[src/rtl/score_pkg.sv]
// Shared types for the scoreboard button control path.
package score_pkg;

    typedef enum logic [1:0] {
        IDLE   = 2'd0,
        HOLD   = 2'd1,
        REPEAT = 2'd2,
        LOCK   = 2'd3
    } state_t;

    typedef enum logic {
        UP = 1'b0,
        DN = 1'b1
    } dir_t;

endpackage

[src/rtl/btn_debounce.sv]
// Two-flop synchronizer followed by a consecutive-sample debouncer for one button.
module btn_debounce #(
    parameter int DB_CYCLES = 16,
    parameter int CNT_W     = 16
) (
    input  logic clk,
    input  logic rst,
    input  logic raw_i,
    output logic level_o,
    output logic rise_o
);

    logic             sync1;
    logic             sync2;
    logic [CNT_W-1:0] cnt;

    always_ff @(posedge clk or posedge rst) begin
        if (rst) begin
            sync1 <= 1'b0;
            sync2 <= 1'b0;
        end else begin
            sync1 <= raw_i;
            sync2 <= sync1;
        end
    end

    // A sample that agrees with the accepted level throws away any partial count.
    always_ff @(posedge clk or posedge rst) begin
        if (rst) begin
            cnt     <= '0;
            level_o <= 1'b0;
            rise_o  <= 1'b0;
        end else begin
            rise_o <= 1'b0;
            if (sync2 != level_o) begin
                if (cnt == CNT_W'(DB_CYCLES - 1)) begin
                    level_o <= sync2;
                    rise_o  <= sync2;
                    cnt     <= '0;
                end else begin
                    cnt <= cnt + 1'b1;
                end
            end else begin
                cnt <= '0;
            end
        end
    end

endmodule

[src/rtl/score_button_ctrl.sv]
// Turns the up/down/clear buttons into exclusive inc/dec/erase pulses with auto-repeat.
module score_button_ctrl
    import score_pkg::*;
#(
    parameter int DB_CYCLES   = 16,
    parameter int HOLD_CYCLES = 64,
    parameter int RPT_CYCLES  = 16,
    parameter int CNT_W       = 16
) (
    input  logic clk,
    input  logic rst,
    input  logic up_i,
    input  logic down_i,
    input  logic clear_i,
    output logic inc_o,
    output logic dec_o,
    output logic erase_o,
    output logic busy_o
);

    logic up_lvl, up_rise, down_lvl, down_rise, clear_lvl, clear_rise;

    btn_debounce #(.DB_CYCLES(DB_CYCLES), .CNT_W(CNT_W)) u_up (
        .clk(clk), .rst(rst), .raw_i(up_i), .level_o(up_lvl), .rise_o(up_rise)
    );
    btn_debounce #(.DB_CYCLES(DB_CYCLES), .CNT_W(CNT_W)) u_down (
        .clk(clk), .rst(rst), .raw_i(down_i), .level_o(down_lvl), .rise_o(down_rise)
    );
    btn_debounce #(.DB_CYCLES(DB_CYCLES), .CNT_W(CNT_W)) u_clear (
        .clk(clk), .rst(rst), .raw_i(clear_i), .level_o(clear_lvl), .rise_o(clear_rise)
    );

    state_t           state, next_state;
    dir_t             dir, next_dir;
    logic [CNT_W-1:0] timer, next_timer;
    logic             next_inc, next_dec, next_erase, next_busy;

    logic act_lvl, opp_lvl, timer_done;

    assign act_lvl    = (dir == UP) ? up_lvl : down_lvl;
    assign opp_lvl    = (dir == UP) ? down_lvl : up_lvl;
    assign timer_done = (state == HOLD) ? (timer == CNT_W'(HOLD_CYCLES - 1))
                                        : (timer == CNT_W'(RPT_CYCLES - 1));

    always_ff @(posedge clk or posedge rst) begin
        if (rst) begin
            state   <= IDLE;
            dir     <= UP;
            timer   <= '0;
            inc_o   <= 1'b0;
            dec_o   <= 1'b0;
            erase_o <= 1'b0;
            busy_o  <= 1'b0;
        end else begin
            state   <= next_state;
            dir     <= next_dir;
            timer   <= next_timer;
            inc_o   <= next_inc;
            dec_o   <= next_dec;
            erase_o <= next_erase;
            busy_o  <= next_busy;
        end
    end

    // The timer only advances while staying in HOLD/REPEAT, so every state entry starts it at zero.
    always_comb begin
        next_state = state;
        next_dir   = dir;
        next_timer = '0;
        if (clear_rise) begin
            next_state = LOCK;
        end else begin
            case (state)
                IDLE: begin
                    if (up_rise && !down_lvl) begin
                        next_state = HOLD;
                        next_dir   = UP;
                    end else if (down_rise && !up_lvl) begin
                        next_state = HOLD;
                        next_dir   = DN;
                    end else if (up_lvl && down_lvl) begin
                        next_state = LOCK;
                    end
                end
                HOLD, REPEAT: begin
                    if (!act_lvl) begin
                        next_state = IDLE;
                    end else if (opp_lvl) begin
                        next_state = LOCK;
                    end else if (timer_done) begin
                        next_state = REPEAT;
                    end else begin
                        next_timer = timer + 1'b1;
                    end
                end
                LOCK: begin
                    if (!up_lvl && !down_lvl && !clear_lvl) begin
                        next_state = IDLE;
                    end
                end
            endcase
        end
    end

    always_comb begin
        next_inc   = 1'b0;
        next_dec   = 1'b0;
        next_erase = 1'b0;
        next_busy  = (next_state != IDLE);
        if (clear_rise) begin
            next_erase = 1'b1;
        end else begin
            case (state)
                IDLE: begin
                    if (up_rise && !down_lvl) begin
                        next_inc = 1'b1;
                    end else if (down_rise && !up_lvl) begin
                        next_dec = 1'b1;
                    end
                end
                HOLD, REPEAT: begin
                    if (act_lvl && !opp_lvl && timer_done) begin
                        next_inc = (dir == UP);
                        next_dec = (dir == DN);
                    end
                end
                default: ;
            endcase
        end
    end

endmodule

[config.mk]
export PLATFORM = asap7
export DESIGN_NAME = score_button_ctrl
export DESIGN_NICKNAME = d
export VERILOG_FILES = /design/src/rtl/score_pkg.sv /design/src/rtl/btn_debounce.sv /design/src/rtl/score_button_ctrl.sv
export SDC_FILE = /design/constraint.sdc
export NUM_CORES = 1
export LEC_CHECK = 0
export BUFFER_PORTS_ARGS = -buffer_cell BUFx2_ASAP7_75t_R
export CAP_MARGIN = 20
export CORE_MARGIN = 0.75
export CORE_UTILIZATION = 55
export CORNER = BC
export DETAILED_ROUTE_END_ITERATION = 8
export PLACE_DENSITY = 0.74
export SLEW_MARGIN = 5
export SYNTH_ARGS = -nofsm -noshare
export SYNTH_HDL_FRONTEND = slang
export SYNTH_HIERARCHICAL = 1
export SYNTH_MINIMUM_KEEP_SIZE = 0
export SYNTH_SLANG_ARGS = --single-unit
[constraint.sdc]
# times in ps, capacitances in fF
create_clock -name clk -period 220 [get_ports clk]
set_clock_uncertainty 10 [all_clocks]
set_input_delay 33 -clock clk [delete_from_list [all_inputs] [get_ports clk]]
set_output_delay 33 -clock clk [all_outputs]
set_load 5 [all_outputs]
==> results of run 1 <==
## layout make-up
type,instances,area (sq um),share of cell area (%)
clock buffer,12,1.56,2.16
inverter,44,1.92,2.67
sequential,83,31.5,43.6
clock inverter,3,0.233,0.323
tie,83,3.63,5.03
tap,78,2.27,3.15
timing repair buffer,40,3.25,4.50
multi-input combinational,263,27.9,38.6
## per-layer routing
| layer | vias up | wire [um] |
|---|---|---|
| M7 | - | 0 |
| M6 | 0 | 0 |
| M5 | 0 | 19 |
| M4 | 16 | 73 |
| M3 | 216 | 522 |
| M2 | 2429 | 386 |
| M1 | 1596 | - |
## cells by family after synthesis
group	count (synthesis)	synth area share, %
buffers and inverters	54	4.69
AOI/OAI and AO/OA	45	8.50
and+or+nand+nor	201	31.7
DFF	83	50.4
other	4	0.280
xor gates and xnor gates	17	4.39
## synthesized netlist by cell type (all sizes together) (5+ instances only)
| cell type | number |
|---|---|
| OR2 | 12 |
| INV | 44 |
| OA21 | 13 |
| BUF | 10 |
| DFFASRHQN | 83 |
| AND4 | 25 |
| NOR2 | 5 |
| AND3 | 43 |
| NAND2 | 29 |
| OR5 | 11 |
| OR4 | 19 |
| XOR2 | 13 |
| OR3 | 25 |
| AO21 | 8 |
| AND2 | 15 |
| AND5 | 9 |
| OAI21 | 10 |
## state kept, by name, indices dropped and copies added, names as in the netlist, 2 cells and up
register / flops
state: 2
timer: 16
u_clear/cnt: 16
u_down/cnt: 16
u_up/cnt: 16
## final timing paths
kind                            endpoint  slack (ps)
setup / recovery                timer[9]          15
hold / removal             u_down/rise_o           5
setup reg to reg                timer[9]          15
hold reg to reg            u_clear/sync2          21
max in group asynchronous       timer[9]         159
min in group clk              u_up/sync1           7
## worst register-to-register path, delay by kind of cell (launching register included)
kind	cells	stage delay, ps
AND/OR/NAND/NOR	2	51
flip-flops	1	53
buffers and inverters	2	40
AO/OA/AOI/OAI	1	37
## power by group
part / internal (mW) / total, mW / switching (mW)
sequential: 0.331 / 0.335 / 0.00431
clock: 0.187 / 0.382 / 0.195
combinational: 0.0229 / 0.0659 / 0.0429
total: 0.541 / 0.783 / 0.242
## per-stage QoR
step | cells | worst slack (ps)
global placement | 582 | 24.9
finish | 606 | 15.3
floorplan | 483 | 11.9
CTS | 606 | 18.5
global route | 606 | 12.8
detailed placement | 582 | 21.8
## what timing repair did
item	CTS	global route
endpoints found under the hold margin	3	0
setup buffers	0	0
hold buffers	9	0
==> impl_metrics.py, run 1 <==
metrics = {
    "power": {
        "ir_drop_mv": 5.66,
        "power.total_mw": 0.783,
        "p_per_area_nw_per_um2": 10800,
        "power_leakage_nw": 35.0,
    },
    "final_layout": {
        "stdcell_area_sq_um": 72.2,
        "layout_common_cells": "DFFASRHQNx1 (83), TIEHIx1 (83), INVx1 (44)",
        "nFillCells": 571,
        "final_nets": 529,
        "fin_util_pct": 64.5,
        "drive_gt1_share_pct": 25.6,
        "diodes": 0,
        "area_growth_pct": 15.6,
    },
    "synth": {
        "yosys_most_used_dff": "DFFASRHQNx1",
        "netlist_area_sq_um": 62.4,
        "synth.largest_area_cell": "DFFASRHQNx1",
        "netlist_instances": 404,
        "synth-seq-cells": 83,
        "synth_top_cell_area_share_pct": 50.4,
        "synth_cell_types": 40,
        "seq_area_frac_synth_pct": 50.4,
        "yosys_warnings": 35,
        "synthArstFlopShare_pct": 100,
        "syn_area_per_cell_sq_um": 0.155,
        "synthTopCellsByArea": "DFFASRHQNx1 (50%), AND3x1 (5.6%), NAND2x1 (4.1%)",
    },
    "grt": {
        "grt_overflow_total": 0,
        "grt_max_degree": 24,
        "grt_pass1_vias": 3910,
        "grtUsagem2_pct": 20.8,
        "busiest_layer": "M2",
        "use_m4_pct": 1.59,
        "grt_pass1_wl_um": 1710,
        "grt_usage_pct": 8.72,
        "grtUsagem3_pct": 17.6,
    },
    "timing": {
        "hold_viol": 0,
        "fmax_mhz": 4890,
        "worst_pin_slew_ps": 149,
        "setup_viol": 0,
        "tns_ps": 0,
        "worst_hold_slack_ps": 4.76,
        "rsz0062_at_grt": "no",
        "min_period_over_period_pct": 93.0,
        "relSlewSlack_pct": 53.5,
        "period_minus_slack_ps": 205,
        "final-max-slew-violation-count": 0,
    },
    "detailed_routing": {
        "via_per_inst": 7.02,
        "first_pass_iters": 3,
        "drtAntennaViolNets": 0,
        "drc_errors": 0,
        "avgRoutedWirePerCell_um": 1.65,
        "first_iter_violations": 144,
        "vias": 4257,
        "routed_wl_um": 1000,
    },
    "job": {
        "cap_viol_max_count": 0,
    },
    "setup_path": {
        "critPathBufInv": 2,
        "path_max_fanout": 17,
        "start_kind": "flop",
        "critPathCaptureType": "flop",
        "cpPeakStageDelay_ps": 53,
        "crit_path_top_delay_cell": "DFFASRHQNx1",
        "worstPathCellList": "INVx1 -> INVx1 -> AND2x2 -> OA211x2 -> AND4x2",
        "r2r_start": "u_down/level_o",
        "crit_type": "reg2reg",
        "critPathLaunch": "u_down/level_o",
        "critPathRequiredTime_ps": 244,
        "critPathArrivalTime_ps": 229,
        "cp_num_cells": 5,
        "path_common_cell": "INVx1",
        "path_delay_family": "flip-flops",
        "r2r_cells": 5,
    },
    "floorplanning": {
        "die_y_um": 12.2,
        "io_pins": 9,
        "die_area_sq_um": 148,
        "rows": 39,
        "core_sq_um": 112,
        "initial_core_util_pct": 55.7,
        "die_w_um": 12.2,
    },
    "cts": {
        "clkSinkCount": 83,
        "insertion_delay_ps": 48,
        "cts_made_buffers": 9,
        "cts_tree": "built",
        "clock_path_buffers": 2,
        "clk_pin_slew_ps": 20,
        "post_cts_resized": 0,
        "cts-root-buf": "BUFx4",
        "h-tree-depth": 3,
    },
    "place": {
        "io_buffers": 8,
        "place_area_sq_um": 69.8,
        "hpwl_um": 696,
        "globalplace.congestion": 0.544,
    },
    "hold_path": {
        "hold_path.class": "in2async",
    },
    "run_status": {
        "status": "finished, final reports clean",
    },
}
No activity file was read; power rests on OpenSTA's default activity.
==> inputs of run 2 (changes only) <==
--- a/config.mk
+++ b/config.mk
@@ -7,11 +7,10 @@
 export LEC_CHECK = 0
 export BUFFER_PORTS_ARGS = -buffer_cell BUFx2_ASAP7_75t_R
 export CAP_MARGIN = 20
-export CORE_MARGIN = 0.75
-export CORE_UTILIZATION = 55
+export CORE_MARGIN = 3
+export CORE_UTILIZATION = 45
 export CORNER = BC
 export DETAILED_ROUTE_END_ITERATION = 8
-export PLACE_DENSITY = 0.74
 export SLEW_MARGIN = 5
 export SYNTH_ARGS = -nofsm -noshare
 export SYNTH_HDL_FRONTEND = slang
==> run 2 against run 1 <==
Effect of this change:
- clock-buffer cell count increased by 1
- highest routed layer unchanged
- global-route usage decreased by 4.6 points
- sequential power about the same
- cell count increased by 1.2%
- die area increased by 110%
- combinational power about the same
- first-iteration DRC count decreased by 26%
- wire length increased by 4.7%
==> impl_metrics.py, run 2 (synthesized netlist as in run 1, its figures left out) <==
metrics = {
    "detailed_routing": {
        "avgRoutedWirePerCell_um": 1.71,
        "routed_wl_um": 1050,
        "first_iter_violations": 106,
        "dr_wl_m3_um": 519,
        "drc_errors": 0,
        "top_layer": "M5",
        "first_pass_iters": 3,
        "vias": 4250,
        "wl_m2_um": 432,
        "route.m4.wl_um": 74,
        "drtAntennaViolNets": 0,
        "via_per_inst": 6.93,
    },
    "hold_path": {
        "min_to": "u_down/sync1",
        "min-delay-start": "down_i",
        "min_path_cells": 4,
        "hold_path.class": "in2reg",
    },
    "floorplanning": {
        "die_area_sq_um": 316,
        "die_y_um": 17.8,
        "rows": 42,
        "initial_core_util_pct": 47.0,
        "die_w_um": 17.8,
        "core_sq_um": 133,
        "io_pins": 9,
    },
    "place": {
        "place_area_sq_um": 69.9,
        "hpwl_um": 734,
        "io_buffers": 8,
        "dpl.cell_count": 588,
        "globalplace.congestion": 0.505,
    },
    "final_layout": {
        "area_growth_pct": 15.9,
        "layout_common_cells": "DFFASRHQNx1 (83), TIEHIx1 (83), INVx1 (44)",
        "stdcell_area_sq_um": 72.3,
        "nFillCells": 726,
        "drive_gt1_share_pct": 25.7,
        "final_nets": 529,
        "diodes": 0,
        "instances_no_fill": 613,
    },
    "timing": {
        "final-max-slew-violation-count": 0,
        "fmax_mhz": 4930,
        "setup_viol": 0,
        "worst_pin_slew_ps": 148,
        "relSlewSlack_pct": 53.8,
        "min_period_over_period_pct": 92.3,
        "hold_viol": 0,
        "period_minus_slack_ps": 203,
        "tns_ps": 0,
        "rsz0062_at_grt": "no",
    },
    "power": {
        "internal-power_mw": 0.532,
        "p_comb_share_pct": 8.4,
        "ir_drop_mv": 3.53,
        "p_per_area_nw_per_um2": 10700,
        "p_clk_share_pct": 48.4,
        "power_frac_seq_pct": 43.1,
        "power_leakage_nw": 35.0,
        "power.switching_mw": 0.246,
        "swShare_pct": 31.6,
    },
    "setup_path": {
        "crit_path_top_delay_cell": "DFFASRHQNx1",
        "r2r_start": "u_down/level_o",
        "crit_type": "reg2reg",
        "r2r_slack_ps": 17,
        "cpPeakStageDelay_ps": 53,
        "critPathArrivalTime_ps": 229,
        "critPathCaptureType": "flop",
        "r2r_cells": 5,
        "rr_endpoint": "timer[9]",
        "worstPathCellList": "INVx1 -> INVx1 -> AND2x2 -> OA211x2 -> AND4x2",
        "path_max_fanout": 17,
        "path_common_cell": "INVx1",
        "critPathRequiredTime_ps": 246,
        "start_kind": "flop",
    },
    "cts": {
        "insertion_delay_ps": 48,
        "ctsHoldBuffers": 9,
        "cts_made_buffers": 9,
        "post-cts-setup-buffer-count": 0,
        "cts-root-buf": "BUFx4",
        "post_cts_resized": 0,
        "clkSinkCount": 83,
        "clock_path_buffers": 2,
        "h-tree-depth": 3,
        "cts_tree": "built",
        "clk_pin_slew_ps": 20,
    },
    "grt": {
        "grt_usage_pct": 4.09,
        "grt_max_degree": 24,
        "grt_overflow_total": 0,
        "grt_pass1_wl_um": 1770,
        "grt_pass1_vias": 3816,
    },
    "run_status": {
        "status": "finished, final reports clean",
    },
    "job": {
        "cap_viol_max_count": 0,
    },
}
## run 2: cell count changes in the layout (fill, tap and decap cells not counted), sizes merged
| cell | delta |
|---|---|
| BUF | +1 |
## run 2: stage by stage
| step | power (mW) | worst slack [ps] | hold slack, ps | utilization [%] |
|---|---|---|---|---|
| global route | 0.804 | 8.11 | 4.37 | 54.4 |
| finish | 0.778 | 17.0 | 7.10 | 54.4 |
| global placement | 0.407 | 24.2 | 21.1 | 52.6 |
| floorplan | 0.394 | 11.9 | 13.0 | - |
| CTS | 0.784 | 17.2 | 4.99 | 54.4 |
| detailed placement | 0.408 | 20.7 | 21.1 | 52.6 |
## run 2: worst max path at each step
stage | startpoint | cells after the start | endpoint | slack, ps
detailed placement | u_down/level_o | 5 | timer[11] | 21
floorplan | u_up/level_o | 7 | timer[11] | 12
CTS | u_down/level_o | 5 | timer[9] | 17
global placement | timer[7] | 4 | timer[10] | 24
finish | u_down/level_o | 5 | timer[9] | 17
global route | u_down/level_o | 5 | timer[11] | 8
## run 2: area by class of cell
class / count / area (sq um) / share of cell area, %
flip-flops and latches: 83 / 31.5 / 43.5
multi-input cells: 263 / 27.9 / 38.5
well taps: 84 / 2.45 / 3.39
clock inverters: 3 / 0.233 / 0.322
inverters: 44 / 1.92 / 2.66
clock buffers: 13 / 1.53 / 2.12
tie cells: 83 / 3.63 / 5.02
repair buffers: 40 / 3.25 / 4.49
## run 2: layer usage
layer  vias to the layer above  global-route usage [%]
M5                           0                    1.42
M7                           -                       0
M6                           0                       0
M2                        2455                    9.37
M1                        1596                       -
M3                         180                    7.84
M4                          19                    1.31
## run 2: power groups by stage
stage / Combinational [mW] / Sequential, mW / Clock, mW
2_1_floorplan: 0.0438 / 0.350 / 0
6_report: 0.0656 / 0.335 / 0.377
5_1_grt: 0.0700 / 0.336 / 0.399
4_1_cts: 0.0655 / 0.336 / 0.383
3_5_place_dp: 0.0619 / 0.346 / 0
3_3_place_gp: 0.0616 / 0.346 / 0
## run 2: critical path: cells and delay by family (launching register included)
family                 cells  cell delay (ps)
buffers and inverters      2               39
flip-flops                 1               53
AND/OR/NAND/NOR            2               48
AO/OA/AOI/OAI              1               37
==> inputs of run 3 (changes only) <==
--- a/config.mk
+++ b/config.mk
@@ -5,9 +5,9 @@
 export SDC_FILE = /design/constraint.sdc
 export NUM_CORES = 1
 export LEC_CHECK = 0
+export ABC_AREA = 1
 export BUFFER_PORTS_ARGS = -buffer_cell BUFx2_ASAP7_75t_R
 export CAP_MARGIN = 20
-export CORE_MARGIN = 3
 export CORE_UTILIZATION = 45
 export CORNER = BC
 export DETAILED_ROUTE_END_ITERATION = 8
==> run 3 against run 2 <==
Effect of this change:
- core utilization down 3.0 points
- combinational power up 1%
- flip-flop and latch count unchanged
- area after synthesis up 25%
- maximum frequency down 3.0%
- critical path type unchanged
- worst setup slack worse by 6.4 ps
- first-iteration DRC count up 19%
- register-to-register slack worse by 6 ps
==> impl_metrics.py, run 3 <==
metrics = {
    "place": {
        "io_buffers": 8,
        "globalplace.congestion": 0.528,
        "hpwl_um": 854,
    },
    "synth": {
        "synth_top_cell_area_share_pct": 40.5,
        "netlist_area_sq_um": 77.7,
        "synth-seq-cells": 83,
        "seq_area_frac_synth_pct": 40.5,
        "synth_cell_types": 29,
        "syn_area_per_cell_sq_um": 0.139,
        "yosys_warnings": 35,
        "synthTopCellsByCount": "DFFASRHQNx1 (83), NAND2x1 (82), NOR2x1 (77), INVx1 (76), NOR2x2 (42)",
        "synth.most_common_cell": "DFFASRHQNx1",
        "synthTopCellsByArea": "DFFASRHQNx1 (40%), NAND2x1 (9.2%), NOR2x1 (8.7%)",
        "synth.largest_area_cell": "DFFASRHQNx1",
        "yosys_most_used_dff": "DFFASRHQNx1",
        "synthArstFlopShare_pct": 100,
        "netlist_instances": 561,
    },
    "timing": {
        "worst_hold_slack_ps": 7.82,
        "rsz0062_at_grt": "no",
        "relSlewSlack_pct": 54.0,
        "fmax_mhz": 4780,
        "hold_viol": 0,
        "min_period_over_period_pct": 95.2,
        "period_minus_slack_ps": 209,
        "setup_viol": 0,
        "final-max-slew-violation-count": 0,
        "worst_pin_slew_ps": 147,
        "tns_ps": 0,
    },
    "setup_path": {
        "worstPathCellList": "INVx2 -> NOR2x2 -> NAND2x1 -> OAI21x1 -> INVx2 -> NOR2x2 -> NOR2x2 -> INVx1 -> NOR2x1",
        "crit_type": "reg2reg",
        "crit_path_top_delay_cell": "DFFASRHQNx1",
        "path_delay_family": "simple AND/OR/NAND/NOR gates",
        "cpPeakStageDelay_ps": 55,
        "critPathRequiredTime_ps": 245,
        "critPathCaptureType": "flop",
        "critPathBufInv": 3,
        "r2r_start": "state[1]",
        "start_kind": "flop",
        "critPathArrivalTime_ps": 234,
        "critPathLaunch": "state[1]",
        "path_common_cell": "NOR2x2",
        "path_max_fanout": 15,
    },
    "final_layout": {
        "ff_latch_area_sq_um": 31.5,
        "layout_common_cells": "DFFASRHQNx1 (83), TIEHIx1 (83), NAND2x1 (82)",
        "multi_input_area_sq_um": 41.1,
        "area_growth_pct": 12.1,
        "nFillCells": 924,
        "diodes": 0,
        "drive_gt1_share_pct": 25.2,
        "final_nets": 678,
    },
    "detailed_routing": {
        "route.m4.wl_um": 38,
        "dr_wl_m3_um": 586,
        "via_per_inst": 5.82,
        "drc_errors": 0,
        "avgRoutedWirePerCell_um": 1.44,
        "vias": 4502,
        "first_iter_violations": 126,
        "first_pass_iters": 2,
        "drtAntennaViolNets": 0,
        "wl_m2_um": 471,
        "routed_wl_um": 1120,
    },
    "cts": {
        "ctsHoldBuffers": 9,
        "cts_made_buffers": 9,
        "post-cts-setup-buffer-count": 0,
        "cts_tree": "built",
        "clkSinkCount": 83,
        "h-tree-depth": 3,
        "clk_pin_slew_ps": 18,
        "clock_path_buffers": 2,
        "post_cts_resized": 0,
        "insertion_delay_ps": 48,
        "cts-root-buf": "BUFx4",
    },
    "grt": {
        "grt_pass1_wl_um": 1970,
        "grt_usage_pct": 6.54,
        "grt_pass1_vias": 4538,
        "grt_overflow_total": 0,
        "grt_max_degree": 24,
    },
    "power": {
        "internal-power_mw": 0.522,
        "power.switching_mw": 0.249,
        "power_leakage_nw": 40.9,
        "p_per_area_nw_per_um2": 8840,
        "power_frac_seq_pct": 44.0,
        "p_comb_share_pct": 8.6,
        "ir_drop_mv": 3.48,
        "p_clk_share_pct": 47.4,
        "swShare_pct": 32.3,
    },
    "floorplanning": {
        "die_y_um": 15.1,
        "die_w_um": 15.1,
        "rows": 48,
        "initial_core_util_pct": 45.9,
        "io_pins": 9,
        "die_area_sq_um": 229,
        "core_sq_um": 169,
    },
    "run_status": {
        "status": "finished, final reports clean",
    },
    "hold_path": {
        "min-delay-start": "clear_i",
        "hold_path.class": "in2reg",
    },
    "job": {
        "cap_viol_max_count": 0,
    },
}
==> run 3: metal layers <==
layer	global-route usage (%)	up-vias	part of all wire, %
M4	1.44	19	3.4
M7	0	-	0
M3	13.6	81	52
M1	-	1845	-
M6	0	0	0
M5	2.15	0	2.0
M2	14.6	2557	42
==> run 3: final timing paths <==
kind                            endpoint  slack [ps]  depth (start not counted)
setup reg to reg                timer[8]          11                          9
hold reg to reg             u_down/sync2          21                          1
min in group asynchronous  u_clear/sync1          10                          2
setup / recovery                timer[8]          11                          9
max in group asynchronous      timer[15]         159                          2
hold / removal             u_clear/sync1           8                          4
==> run 3: logic make-up after synthesis <==
family,Yosys count,share of synthesized area [%]
simple gates,296,40.6
buf+inv,96,6.40
flops,83,40.5
compound gates,69,9.53
xor+xnor,13,2.74
other cells,4,0.225
==> run 3: final cells by class <==
| type | count | area share [%] |
|---|---|---|
| inverter | 92 | 5.04 |
| timing repair buffer | 26 | 2.33 |
| clock buffer | 15 | 1.86 |
| tie | 83 | 4.17 |
| multi-input combinational | 378 | 47.2 |
| tap | 96 | 3.21 |
| clock inverter | 1 | 0.0837 |
| sequential | 83 | 36.1 |
==> run 3: worst reg2reg max path, stage delays in order, from the launching register on <==
cell         delay, ps
DFFASRHQNx1         55
INVx2               13
NOR2x2              10
NAND2x1             12
OAI21x1             14
INVx2                9
NOR2x2              14
NOR2x2              29
INVx1               20
NOR2x1              10
==> run 3: through the flow <==
stage          setup WS [ps]  utilization (%)  cells  total power, mW  area, sq um
2_1_floorplan           16.0                -    640            0.403         81.2
3_3_place_gp            14.7             50.1    749            0.411         84.8
3_5_place_dp            11.2             50.1    749            0.412         84.8
4_1_cts                 9.29             51.4    774            0.779         87.1
5_1_grt                0.586             51.4    774            0.800         87.1
6_report                10.6             51.4    774            0.770         87.1
==> run 3: power by group through the flow <==
stage                     Sequential [mW]  Combinational, mW  Clock, mW
after floorplan                     0.348             0.0554          0
after global placement              0.348             0.0626          0
after detailed placement            0.349             0.0630          0
after CTS                           0.339             0.0665      0.374
after global routing                0.338             0.0713      0.390
final                               0.339             0.0665      0.365
